<file path="src/rtl/sprite_pkg.sv">
// rtl/sprite_pkg.sv - sprite geometry, shared types and row reader state encoding
package sprite_pkg;
    localparam int SPRITE_NUM = 16;
    localparam int SPRITE_W   = 32;
    localparam int SPRITE_H   = 32;
    // Byte-address width of one sprite; the read port addresses nibbles, one bit wider.
    localparam int SPRITE_ADDR_SIZE = $clog2(SPRITE_W * SPRITE_H / 2);
    localparam int ID_W  = $clog2(SPRITE_NUM);
    localparam int ROW_W = $clog2(SPRITE_H);
    localparam int COL_W = $clog2(SPRITE_W);

    typedef logic [ID_W-1:0]           sprite_id_t;
    typedef logic [SPRITE_ADDR_SIZE:0] sprite_addr_t;
    typedef logic [ROW_W-1:0]          row_t;
    typedef logic [COL_W-1:0]          col_t;

    typedef struct packed {
        logic [3:0] pix;
        logic       last;
    } pix_entry_t;

    typedef enum logic [1:0] {IDLE, FETCH, DRAIN} row_state_e;

    function automatic sprite_addr_t row_addr(input row_t row, input col_t col);
        return sprite_addr_t'(row) * sprite_addr_t'(SPRITE_W) + sprite_addr_t'(col);
    endfunction
endpackage

</file>
<file path="src/rtl/sync_fifo_small.sv">
// rtl/sync_fifo_small.sv - small power-of-two synchronous FIFO with flush
module sync_fifo_small #(
    parameter int DEPTH = 2,
    parameter int WIDTH = 5
) (
    input  logic                    clock,
    input  logic                    reset,
    input  logic                    flush,
    input  logic                    push,
    input  logic [WIDTH-1:0]        push_data,
    input  logic                    pop,
    output logic [WIDTH-1:0]        pop_data,
    output logic [$clog2(DEPTH):0]  count
);
    localparam int PW = $clog2(DEPTH);
    localparam logic [PW:0] FULL = (PW+1)'(DEPTH);

    logic [WIDTH-1:0] mem_q [DEPTH];
    logic [WIDTH-1:0] mem_d [DEPTH];
    logic [PW-1:0]    wr_ptr_q, wr_ptr_d, rd_ptr_q, rd_ptr_d;
    logic [PW:0]      count_q, count_d;
    logic             do_push, do_pop;

    always_comb begin
        do_pop   = pop && (count_q != '0);
        do_push  = push && ((count_q != FULL) || do_pop);
        mem_d    = mem_q;
        wr_ptr_d = wr_ptr_q;
        rd_ptr_d = rd_ptr_q;
        count_d  = count_q;
        if (flush) begin
            wr_ptr_d = '0;
            rd_ptr_d = '0;
            count_d  = '0;
        end else begin
            if (do_push) begin
                mem_d[wr_ptr_q] = push_data;
                wr_ptr_d        = wr_ptr_q + 1'b1;
            end
            if (do_pop) rd_ptr_d = rd_ptr_q + 1'b1;
            case ({do_push, do_pop})
                2'b10:   count_d = count_q + 1'b1;
                2'b01:   count_d = count_q - 1'b1;
                default: count_d = count_q;
            endcase
        end
    end

    always_ff @(posedge clock) begin
        if (!reset) begin
            wr_ptr_q <= '0;
            rd_ptr_q <= '0;
            count_q  <= '0;
        end else begin
            wr_ptr_q <= wr_ptr_d;
            rd_ptr_q <= rd_ptr_d;
            count_q  <= count_d;
        end
        mem_q <= mem_d;
    end

    assign pop_data = mem_q[rd_ptr_q];
    assign count    = count_q;
endmodule

</file>
<file path="src/rtl/sprite_row_reader.sv">
// rtl/sprite_row_reader.sv - fetches one sprite row from sprite_storage and streams its pixels
module sprite_row_reader import sprite_pkg::*; #(
    parameter int FIFO_DEPTH = 2
) (
    input  logic                      clock,
    input  logic                      reset,
    input  logic                      req_valid,
    output logic                      req_ready,
    input  logic [ID_W-1:0]           req_select,
    input  logic [ROW_W-1:0]          req_row,
    input  logic                      req_flip,
    input  logic                      abort,
    output logic [ID_W-1:0]           r_select,
    output logic [SPRITE_ADDR_SIZE:0] r_addr,
    input  logic [3:0]                r_data,
    output logic                      pix_valid,
    input  logic                      pix_ready,
    output logic [3:0]                pix_data,
    output logic                      pix_last
);
    localparam int CW = $clog2(FIFO_DEPTH) + 1;

    row_state_e   state_q, state_d;
    sprite_id_t   sel_q, sel_d;
    row_t         row_q, row_d;
    logic         flip_q, flip_d;
    col_t         col_cnt_q, col_cnt_d;
    logic         inflight_q, inflight_d;
    logic         last_inflight_q, last_inflight_d;
    sprite_addr_t r_addr_q, r_addr_d;

    logic [CW-1:0] fifo_count;
    pix_entry_t    head, entry_in;
    logic          push, pop, issue, last_col;
    col_t          col;
    sprite_addr_t  addr_now;

    always_comb begin
        pix_valid = (fifo_count != '0);
        pix_data  = head.pix;
        pix_last  = pix_valid && head.last;
        pop       = pix_valid && pix_ready;
        push      = inflight_q && !abort;
        last_col  = (col_cnt_q == col_t'(SPRITE_W - 1));
        col       = flip_q ? col_t'(SPRITE_W - 1) - col_cnt_q : col_cnt_q;
        addr_now  = row_addr(row_q, col);
        // Crediting this cycle's pop keeps one read per cycle flowing with a 2-entry FIFO.
        issue     = reset && !abort && (state_q == FETCH)
                    && (int'(fifo_count) + int'(inflight_q) - int'(pop) < FIFO_DEPTH);
        r_addr    = issue ? addr_now : r_addr_q;
        r_select  = sel_q;
        req_ready = (state_q == IDLE);
        entry_in.pix  = r_data;
        entry_in.last = last_inflight_q;

        state_d         = state_q;
        sel_d           = sel_q;
        row_d           = row_q;
        flip_d          = flip_q;
        col_cnt_d       = col_cnt_q;
        inflight_d      = issue;
        last_inflight_d = issue && last_col;
        r_addr_d        = r_addr;

        case (state_q)
            IDLE: begin
                if (req_valid && !abort) begin
                    sel_d     = req_select;
                    row_d     = req_row;
                    flip_d    = req_flip;
                    col_cnt_d = '0;
                    state_d   = FETCH;
                end
            end
            FETCH: begin
                if (issue) begin
                    col_cnt_d = col_cnt_q + 1'b1;
                    if (last_col) state_d = DRAIN;
                end
            end
            DRAIN: begin
                if (fifo_count == '0 && !inflight_q) state_d = IDLE;
            end
            default: state_d = IDLE;
        endcase
        if (abort) state_d = IDLE;
    end

    always_ff @(posedge clock) begin
        if (!reset) begin
            state_q         <= IDLE;
            sel_q           <= '0;
            row_q           <= '0;
            flip_q          <= 1'b0;
            col_cnt_q       <= '0;
            inflight_q      <= 1'b0;
            last_inflight_q <= 1'b0;
            r_addr_q        <= '0;
        end else begin
            state_q         <= state_d;
            sel_q           <= sel_d;
            row_q           <= row_d;
            flip_q          <= flip_d;
            col_cnt_q       <= col_cnt_d;
            inflight_q      <= inflight_d;
            last_inflight_q <= last_inflight_d;
            r_addr_q        <= r_addr_d;
        end
    end

    sync_fifo_small #(
        .DEPTH (FIFO_DEPTH),
        .WIDTH ($bits(pix_entry_t))
    ) u_fifo (
        .clock     (clock),
        .reset     (reset),
        .flush     (abort),
        .push      (push),
        .push_data (entry_in),
        .pop       (pop),
        .pop_data  (head),
        .count     (fifo_count)
    );
endmodule

</file>
<file path="config.mk">
export PLATFORM = asap7
export DESIGN_NAME = sprite_row_reader
export DESIGN_NICKNAME = d
export VERILOG_FILES = /design/src/rtl/sprite_pkg.sv /design/src/rtl/sync_fifo_small.sv /design/src/rtl/sprite_row_reader.sv
export SDC_FILE = /design/constraint.sdc
export NUM_CORES = 1
export LEC_CHECK = 0
export ABC_AREA = 1
export ABC_CLOCK_PERIOD_IN_PS = 249
export CORE_MARGIN = 1.5
export CORE_UTILIZATION = 60
export CORNER = BC
export CTS_BUF_LIST = BUFx16f_ASAP7_75t_R
export DETAILED_ROUTE_END_ITERATION = 10
export DONT_BUFFER_PORTS = 1
export HOLD_SLACK_MARGIN = 8.0
export PLACE_DENSITY = 0.78
export SYNTH_ARGS = -nofsm -noshare
export SYNTH_HDL_FRONTEND = slang
export SYNTH_SLANG_ARGS = --single-unit
</file>
<file path="constraint.sdc">
# times in ps, capacitances in fF
create_clock -name clock -period 249 [get_ports clock]
set_clock_uncertainty 15 [all_clocks]
set_input_delay 0 -clock clock [delete_from_list [all_inputs] [get_ports clock]]
set_output_delay 0 -clock clock [all_outputs]
set_load 1 [all_outputs]
</file>
==> metrics.md, run 1 <==
| Metric | Value |
|---|---|
| Reg2Reg Setup Slack | `22 ps` |
| Routed WL | `633 um` |
| Synth area leader | `DFFHQNx1` |
| WHS | `11.1 ps` |
| Post-cts gate resize count | `0` |
| Vias post-DR | `2,313` |
| Number of synthesis warnings | `1` |
| Die Y | `10.4 um` |
| IO Pins | `40` |
| Drt via density | `5.95` |
| Antenna-violating nets left | `0` |
| Worst R2R End | `row_q[1]` |
| I/O Buffers | `0` |
| CP Data Required Time | `234 ps` |
| Core Area | `51.6 sq um` |
| RSZ-0062 raised after global routing | `false` |
| Tightest Pin Transition | `76.1 ps` |
| Final hold vios | `0` |
| Critical path class | `reg2out` |
| Worst-skew pair later-pin latency | `32 ps` |
| Area grow syn2layout | `26.7%` |
| Worst Path Buf+Inv | `1` |
| # fillers | `229` |
| Post-CTS setup buffers | `0` |
| Max-cap viol count | `0` |
| Final Util | `0.801` |
| Crit path max fanout | `10` |
| Top Family by Delay on Critical Path | `simple AND/OR/NAND/NOR gates` |
| Clk sinks | `43` |
| Gate Count Post-Synth | `251` |
| Final setup viols | `0` |
| Rel. slew slack | `0.762` |
| Initial Util | `0.632` |
| Pwr Total | `690 uW` |
| WL/cell | `1.63 um` |
| Site row count | `26` |
| Fin nets | `355` |
| Crit path cell chain | `NOR2x1 > OAI21x1 > NAND2x2 > BUFx3 > NAND2x1 > OA21x2` |
| 1st-iter DRT viols | `26` |
| Worst R2R Start | `state_q[1]` |
| Chip width | `10.4 um` |
| Vias in the first global route | `2,342` |
| Sequential area share after synthesis | `0.385` |
| Netlist cell types | `23` |
| Worst vdd ir | `5.40 mV` |
| CP max stage delay | `58 ps` |
| Status | `finished clean` |
| Drt pass-1 iters | `4` |
| Dominant cells by area after synthesis | `DFFHQNx1 (38%), OA21x2 (8.5%), NOR2x1 (7.2%)` |
| Root Buffer | `BUFx16f` |
| FF+latch count, synth | `43` |
| Placed Cells | `294` |
| Slowest CP cell | `DFFHQNx1` |
| First-pass GRT wire length | `1.07 mm` |
| Syn avg cell area | `0.130 sq um` |
| Mapped cell area | `32.6 sq um` |
| Total GRT Usage | `0.0759` |
| Multi-input logic area | `17.1 sq um` |
| Drc violations | `0` |
| CP startpoint | `u_fifo.count[0]` |
| Max clock buf depth | `2` |
| Stages on worst setup path | `6` |
| GP Congestion | `0.511` |
| P_leak | `26.9 nW` |
| Cts bufs inserted | `5` |
| Critical path data arrival time | `213 ps` |
| Antenna diodes | `0` |
| Die Area | `108 sq um` |
| H-tree levels | `2` |
| Worst setup EP type | `output pin` |
| CP endpoint | `r_addr[7]` |
| PwrDens | `16,700 nW/um^2` |
| CP startpoint kind | `flop` |
| GRT overflow | `0` |
| Non-filler cells, final | `389` |
| CTS tree | `done` |
| Reg2Reg Depth | `8` |
| Post-DP HPWL | `368 um` |
| Largest net degree at the start of global routing | `15` |
| Register area | `12.5 sq um` |
| Syn_nets | `270` |
| Synth top area share | `0.385` |
| Fin crit share | `0.915` |
| Post-route minimum period | `228 ps` |
| Clk pin slew, worst setup/hold paths | `9 ps` |
| Layout cell share with drive strength beyond 1 | `0.487` |
| Fmax | `4390 MHz` |
| Max Slew Vio Count | `0` |
| Setup_tns | `0 ps` |
| Hold WC Path Type | `in2reg` |
[cell type report]
type                    count  area share
multi-input cells         158       0.414
repair buffers             90       0.160
clock buffers               5      0.0388
inverters                  38      0.0417
clock inverters             3     0.00565
well taps                  52      0.0367
flip-flops and latches     43       0.304
[worst min path at each step]
stage,startpoint,to,slack (ps),cells after the start
finish,req_valid,col_cnt_q[4],11,6
global route,req_flip,flip_q,11,5
CTS,req_flip,flip_q,9,5
detailed placement,reset,r_addr_q[4],-11,1
global placement,r_data[0],u_fifo.mem_q[6],-11,1
floorplan,r_data[3],u_fifo.mem_q[4],-11,1
[routing by layer]
metal | wire, um | part of all wire | track usage | up-vias
M7 | 0 | 0 | 0 | -
M2 | 217 | 0.34 | 0.143 | 1178
M5 | 28 | 0.044 | 0.0252 | 0
M1 | - | - | - | 956
M4 | 73 | 0.12 | 0.0429 | 42
M3 | 314 | 0.50 | 0.158 | 137
M6 | 0 | 0 | 0 | 0
[flip-flops by register name, summed over array words and instances (netlist names), 2 cells and up]
| signal | flops |
|---|---|
| col_cnt_q | 5 |
| r_select | 4 |
| state_q | 2 |
| r_addr_q | 10 |
| u_fifo.mem_q | 10 |
| u_fifo.count | 2 |
| row_q | 5 |
[worst register-to-register path, stage delays in order (launching register included)]
cell and delay, ps:
DFFHQNx1 44, BUFx3 24, AND2x2 21, AND3x1 21
BUFx2 14, INVx1 27, OA21x2 30, BUFx2 14
BUFx2 13
[layout by cell type, fill, tap and decap left out]
cell type / count
AO21x1: 17
INVx2: 2
BUFx2: 87
NAND2x2: 8
OAI21x1: 13
XOR2x2: 8
NAND3x1: 7
INVx3: 1
AND2x2: 13
NOR3x2: 1
NAND2x1: 16
BUFx3: 3
BUFx16f: 5
NOR2x1: 27
INVx1: 36
NOR3x1: 2
INVx5: 1
AND3x1: 3
OA21x2: 27
AND2x4: 4
DFFHQNx1: 43
INVx4: 1
OA211x2: 3
AOI21x1: 9
[synth_stat cells]
cell type and n:
INVx1 36, NOR3x1 2, BUFx3 3, NAND2x2 8
INVx2 1, BUFx12f 1, OA21x2 27, NAND2x1 16
NOR2x1 27, XOR2x2 8, OAI21x1 13, AOI21x1 9
INVx4 1, AND2x2 13, NOR3x2 1, BUFx2 6
NAND3x1 7, DFFHQNx1 43, OA211x2 3, AO21x1 17
BUFx6f 2, AND2x4 4, AND3x1 3
[cell families after synthesis]
logic type,Yosys count,synth area share
xor+xnor,8,0.0394
flops,43,0.385
simple gates,81,0.265
compound gates,69,0.220
buf+inv,50,0.0912
[power breakdown]
part | switching, mW | total, mW | internal, mW
combinational | 0.0424 | 0.0983 | 0.0559
sequential | 0.00854 | 0.289 | 0.280
clock | 0.113 | 0.303 | 0.189
total | 0.164 | 0.690 | 0.526
[timing repair]
| action | CTS | global route |
|---|---|---|
| setup endpoints to repair | 0 | 0 |
| endpoints found under the hold margin | 42 | 0 |
| hold buffers | 87 | 0 |
[metrics by stage]
stage                     setup WS [ps]  cell area (sq um)
final                              21.2               41.3
after global routing               11.6               41.3
after CTS                          22.1               41.3
after detailed placement           27.8               33.1
after global placement             30.5               33.1
after floorplan                    54.6               32.6
(Power assumes the default switching activity.)
==> run 2: changes to the inputs <==
--- a/config.mk
+++ b/config.mk
@@ -6,13 +6,14 @@
 export NUM_CORES = 1
 export LEC_CHECK = 0
 export ABC_AREA = 1
-export ABC_CLOCK_PERIOD_IN_PS = 249
+export ABC_CLOCK_PERIOD_IN_PS = 285
 export CORE_MARGIN = 1.5
 export CORE_UTILIZATION = 60
 export CORNER = BC
 export CTS_BUF_LIST = BUFx16f_ASAP7_75t_R
 export DETAILED_ROUTE_END_ITERATION = 10
 export DONT_BUFFER_PORTS = 1
+export GPL_TIMING_DRIVEN = 0
 export HOLD_SLACK_MARGIN = 8.0
 export PLACE_DENSITY = 0.78
 export SYNTH_ARGS = -nofsm -noshare
==> constraint.sdc (replaced) <==
# times in ps, capacitances in fF
create_clock -name clock -period 285 [get_ports clock]
set_clock_uncertainty 15 [all_clocks]
set_input_delay 0 -clock clock [delete_from_list [all_inputs] [get_ports clock]]
set_output_delay 0 -clock clock [all_outputs]
set_load 1 [all_outputs]
==> metrics.md, run 2 (same netlist as run 1, synthesis figures left out) <==
| Metric | Value |
|---|---|
| Status | `finished clean` |
| CP max stage delay | `38 ps (-20 ps)` |
| Fmax | `4430 MHz` |
| Tightest Pin Transition | `67.4 ps (-8.69 ps)` |
| Reg2Reg Depth | `9 (+1)` |
| CTS tree | `done` |
| WHS | `9.94 ps (-1.16 ps)` |
| Rel. slew slack | `0.789 (+0.0272)` |
| Most used cell, CP | `BUFx2` |
| Vias post-DR | `2,357 (+1.9%)` |
| Worst R2R End | `r_select[2]` |
| Layout cell share with drive strength beyond 1 | `0.500 (+0.0134)` |
| Routed WL | `654 um (+3.3%)` |
| WL/cell | `1.64 um (+0.98%)` |
| RSZ-0062 raised after global routing | `false` |
| Placed Cells | `303 (+3.1%)` |
| 1st-iter DRT viols | `19 (-27%)` |
| Reg2Reg Setup Slack | `59 ps (+37 ps)` |
| Die Area | `108 sq um (unchanged)` |
| Final hold vios | `0 (unchanged)` |
| Fin crit share | `0.793` |
| PwrDens | `14,100 nW/um^2 (-16%)` |
| P_leak | `28.2 nW (+5.0%)` |
| Multi-input logic area | `17.1 sq um (unchanged)` |
| Fin nets | `365 (+2.8%)` |
| Clk sinks | `43 (unchanged)` |
| Non-filler cells, final | `398 (+2.3%)` |
| Post-DP HPWL | `376 um (+2.3%)` |
| Vias in the first global route | `2,386 (+1.9%)` |
| Top Family by Delay on Critical Path | `buffers and inverters` |
| Slowest CP cell | `DFFHQNx1` |
| Final setup viols | `0 (unchanged)` |
| Worst setup EP type | `flop` |
| IO Pins | `40 (unchanged)` |
| H-tree levels | `2 (unchanged)` |
| Drt via density | `5.92 (-0.40%)` |
| Setup_tns | `0 ps (unchanged)` |
| Register area | `12.5 sq um (unchanged)` |
| Most frequent cells in the layout | `BUFx2 (94), DFFHQNx1 (43), INVx1 (36)` |
| Hold_sp | `req_valid` |
| Max Slew Vio Count | `0 (unchanged)` |
| Hold EP | `state_q[1]` |
| Drt pass-1 iters | `4 (unchanged)` |
| Critical path data arrival time | `237 ps (+24 ps)` |
| Cts bufs inserted | `5 (unchanged)` |
| Largest regs | `r_addr_q: 10 flops, u_fifo.mem_q: 10 flops` |
| Core Area | `51.6 sq um (unchanged)` |
| CP Data Required Time | `296 ps (+62 ps)` |
| Root Buffer | `BUFx16f` |
| Max clock buf depth | `2 (unchanged)` |
| Hold depth | `6 (unchanged)` |
| CP startpoint kind | `flop` |
| Total GRT Usage | `0.0779 (+0.00200)` |
| Post-cts gate resize count | `0 (unchanged)` |
| Chip width | `10.4 um (unchanged)` |
| Critical path class | `reg2reg` |
| Drc violations | `0 (unchanged)` |
| Worst R2R Start | `state_q[1]` |
| Worst-skew pair later-pin latency | `31 ps (about the same)` |
| Crit path max fanout | `10 (unchanged)` |
| GP Congestion | `0.508 (-0.65%)` |
| Worst Path Buf+Inv | `6 (+5)` |
| Max-cap viol count | `0 (unchanged)` |
| Site row count | `26 (unchanged)` |
| Initial Util | `0.632 (unchanged)` |
| Worst vdd ir | `4.57 mV (-15%)` |
| Area grow syn2layout | `29.6%` |
| Post-route minimum period | `226 ps` |
| Die Y | `10.4 um (unchanged)` |
| Final worst slack | `59.1 ps (+37.8 ps)` |
| Largest net degree at the start of global routing | `13 (-2)` |
| # fillers | `227 (-0.87%)` |
| Pre-CTS WS | `80.6 ps (+52.8 ps)` |
| Clk pin slew, worst setup/hold paths | `8 ps (about the same)` |
| Commonest non-fill, non-tap cell in the layout | `BUFx2` |
| Hold WC Path Type | `in2reg` |
| Pwr Total | `594 uW (-14%)` |
| Antenna-violating nets left | `0 (unchanged)` |
| CP startpoint | `state_q[1]` |
| I/O Buffers | `0 (unchanged)` |
| Crit path cell chain | `BUFx6f > AND2x2 > AND3x1 > BUFx2 > INVx1 > BUFx3 > OA21x2 > BUFx2 > BUFx2` |
| GRT overflow | `0 (unchanged)` |
| Antenna diodes | `0 (unchanged)` |
| First-pass GRT wire length | `1.10 mm (+2.5%)` |
==> run 2: changes by cell type in the layout (fill, tap and decap cells not counted), sizes merged <==
cell,before,now
BUF,95,105
INV,41,40
==> run 2: layout make-up <==
class / instances / area share
tap: 52 / 0.0359
clock inverter: 2 / 0.00276
multi-input combinational: 158 / 0.404
buffer: 12 / 0.0297
timing repair buffer: 88 / 0.152
inverter: 38 / 0.0407
clock buffer: 5 / 0.0380
sequential: 43 / 0.297
==> run 2: power by group <==
| group | internal, mW | switching, mW |
|---|---|---|
| sequential | 0.246 | 0.00648 |
| combinational | 0.0504 | 0.0393 |
| clock | 0.162 | 0.0905 |
==> run 2: stage by stage <==
stage                     utilization  instance area [sq um]
after floorplan                     -                   32.6
after global placement          0.662                   34.1
after detailed placement        0.662                   34.1
after CTS                       0.820                   42.3
after global routing            0.820                   42.3
final                           0.820                   42.3
==> run 2: tightest hold or removal path: stages <==
cell	delay (ps)
BUFx2	11
NAND2x1	7
AND2x2	15
AOI21x1	13
NAND3x1	13
AOI21x1	7
==> run 2: how the worst max path moves through the flow <==
| stage | end | slack (ps) | cells after the start |
|---|---|---|---|
| 2_1_floorplan | u_fifo.mem_q[0] | 91 | 7 |
| 3_3_place_gp | u_fifo.mem_q[0] | 82 | 7 |
| 3_5_place_dp | u_fifo.mem_q[0] | 81 | 7 |
| 4_1_cts | r_select[2] | 64 | 9 |
| 5_1_grt | row_q[0] | 53 | 9 |
| 6_report | r_select[2] | 59 | 9 |
==> run 2: timing repair <==
action                                  4_1_cts  5_1_grt
endpoints found under the setup margin        0        0
setup buffers                                 0        0
hold buffers                                 88        0
endpoints found under the hold margin        39        0
==> run 2: metal layers <==
metal	routed length, um	global-route usage
M2	235	0.149
M3	331	0.167
M4	63	0.0377
M5	23	0.0218
M6	0	0
M7	0	0
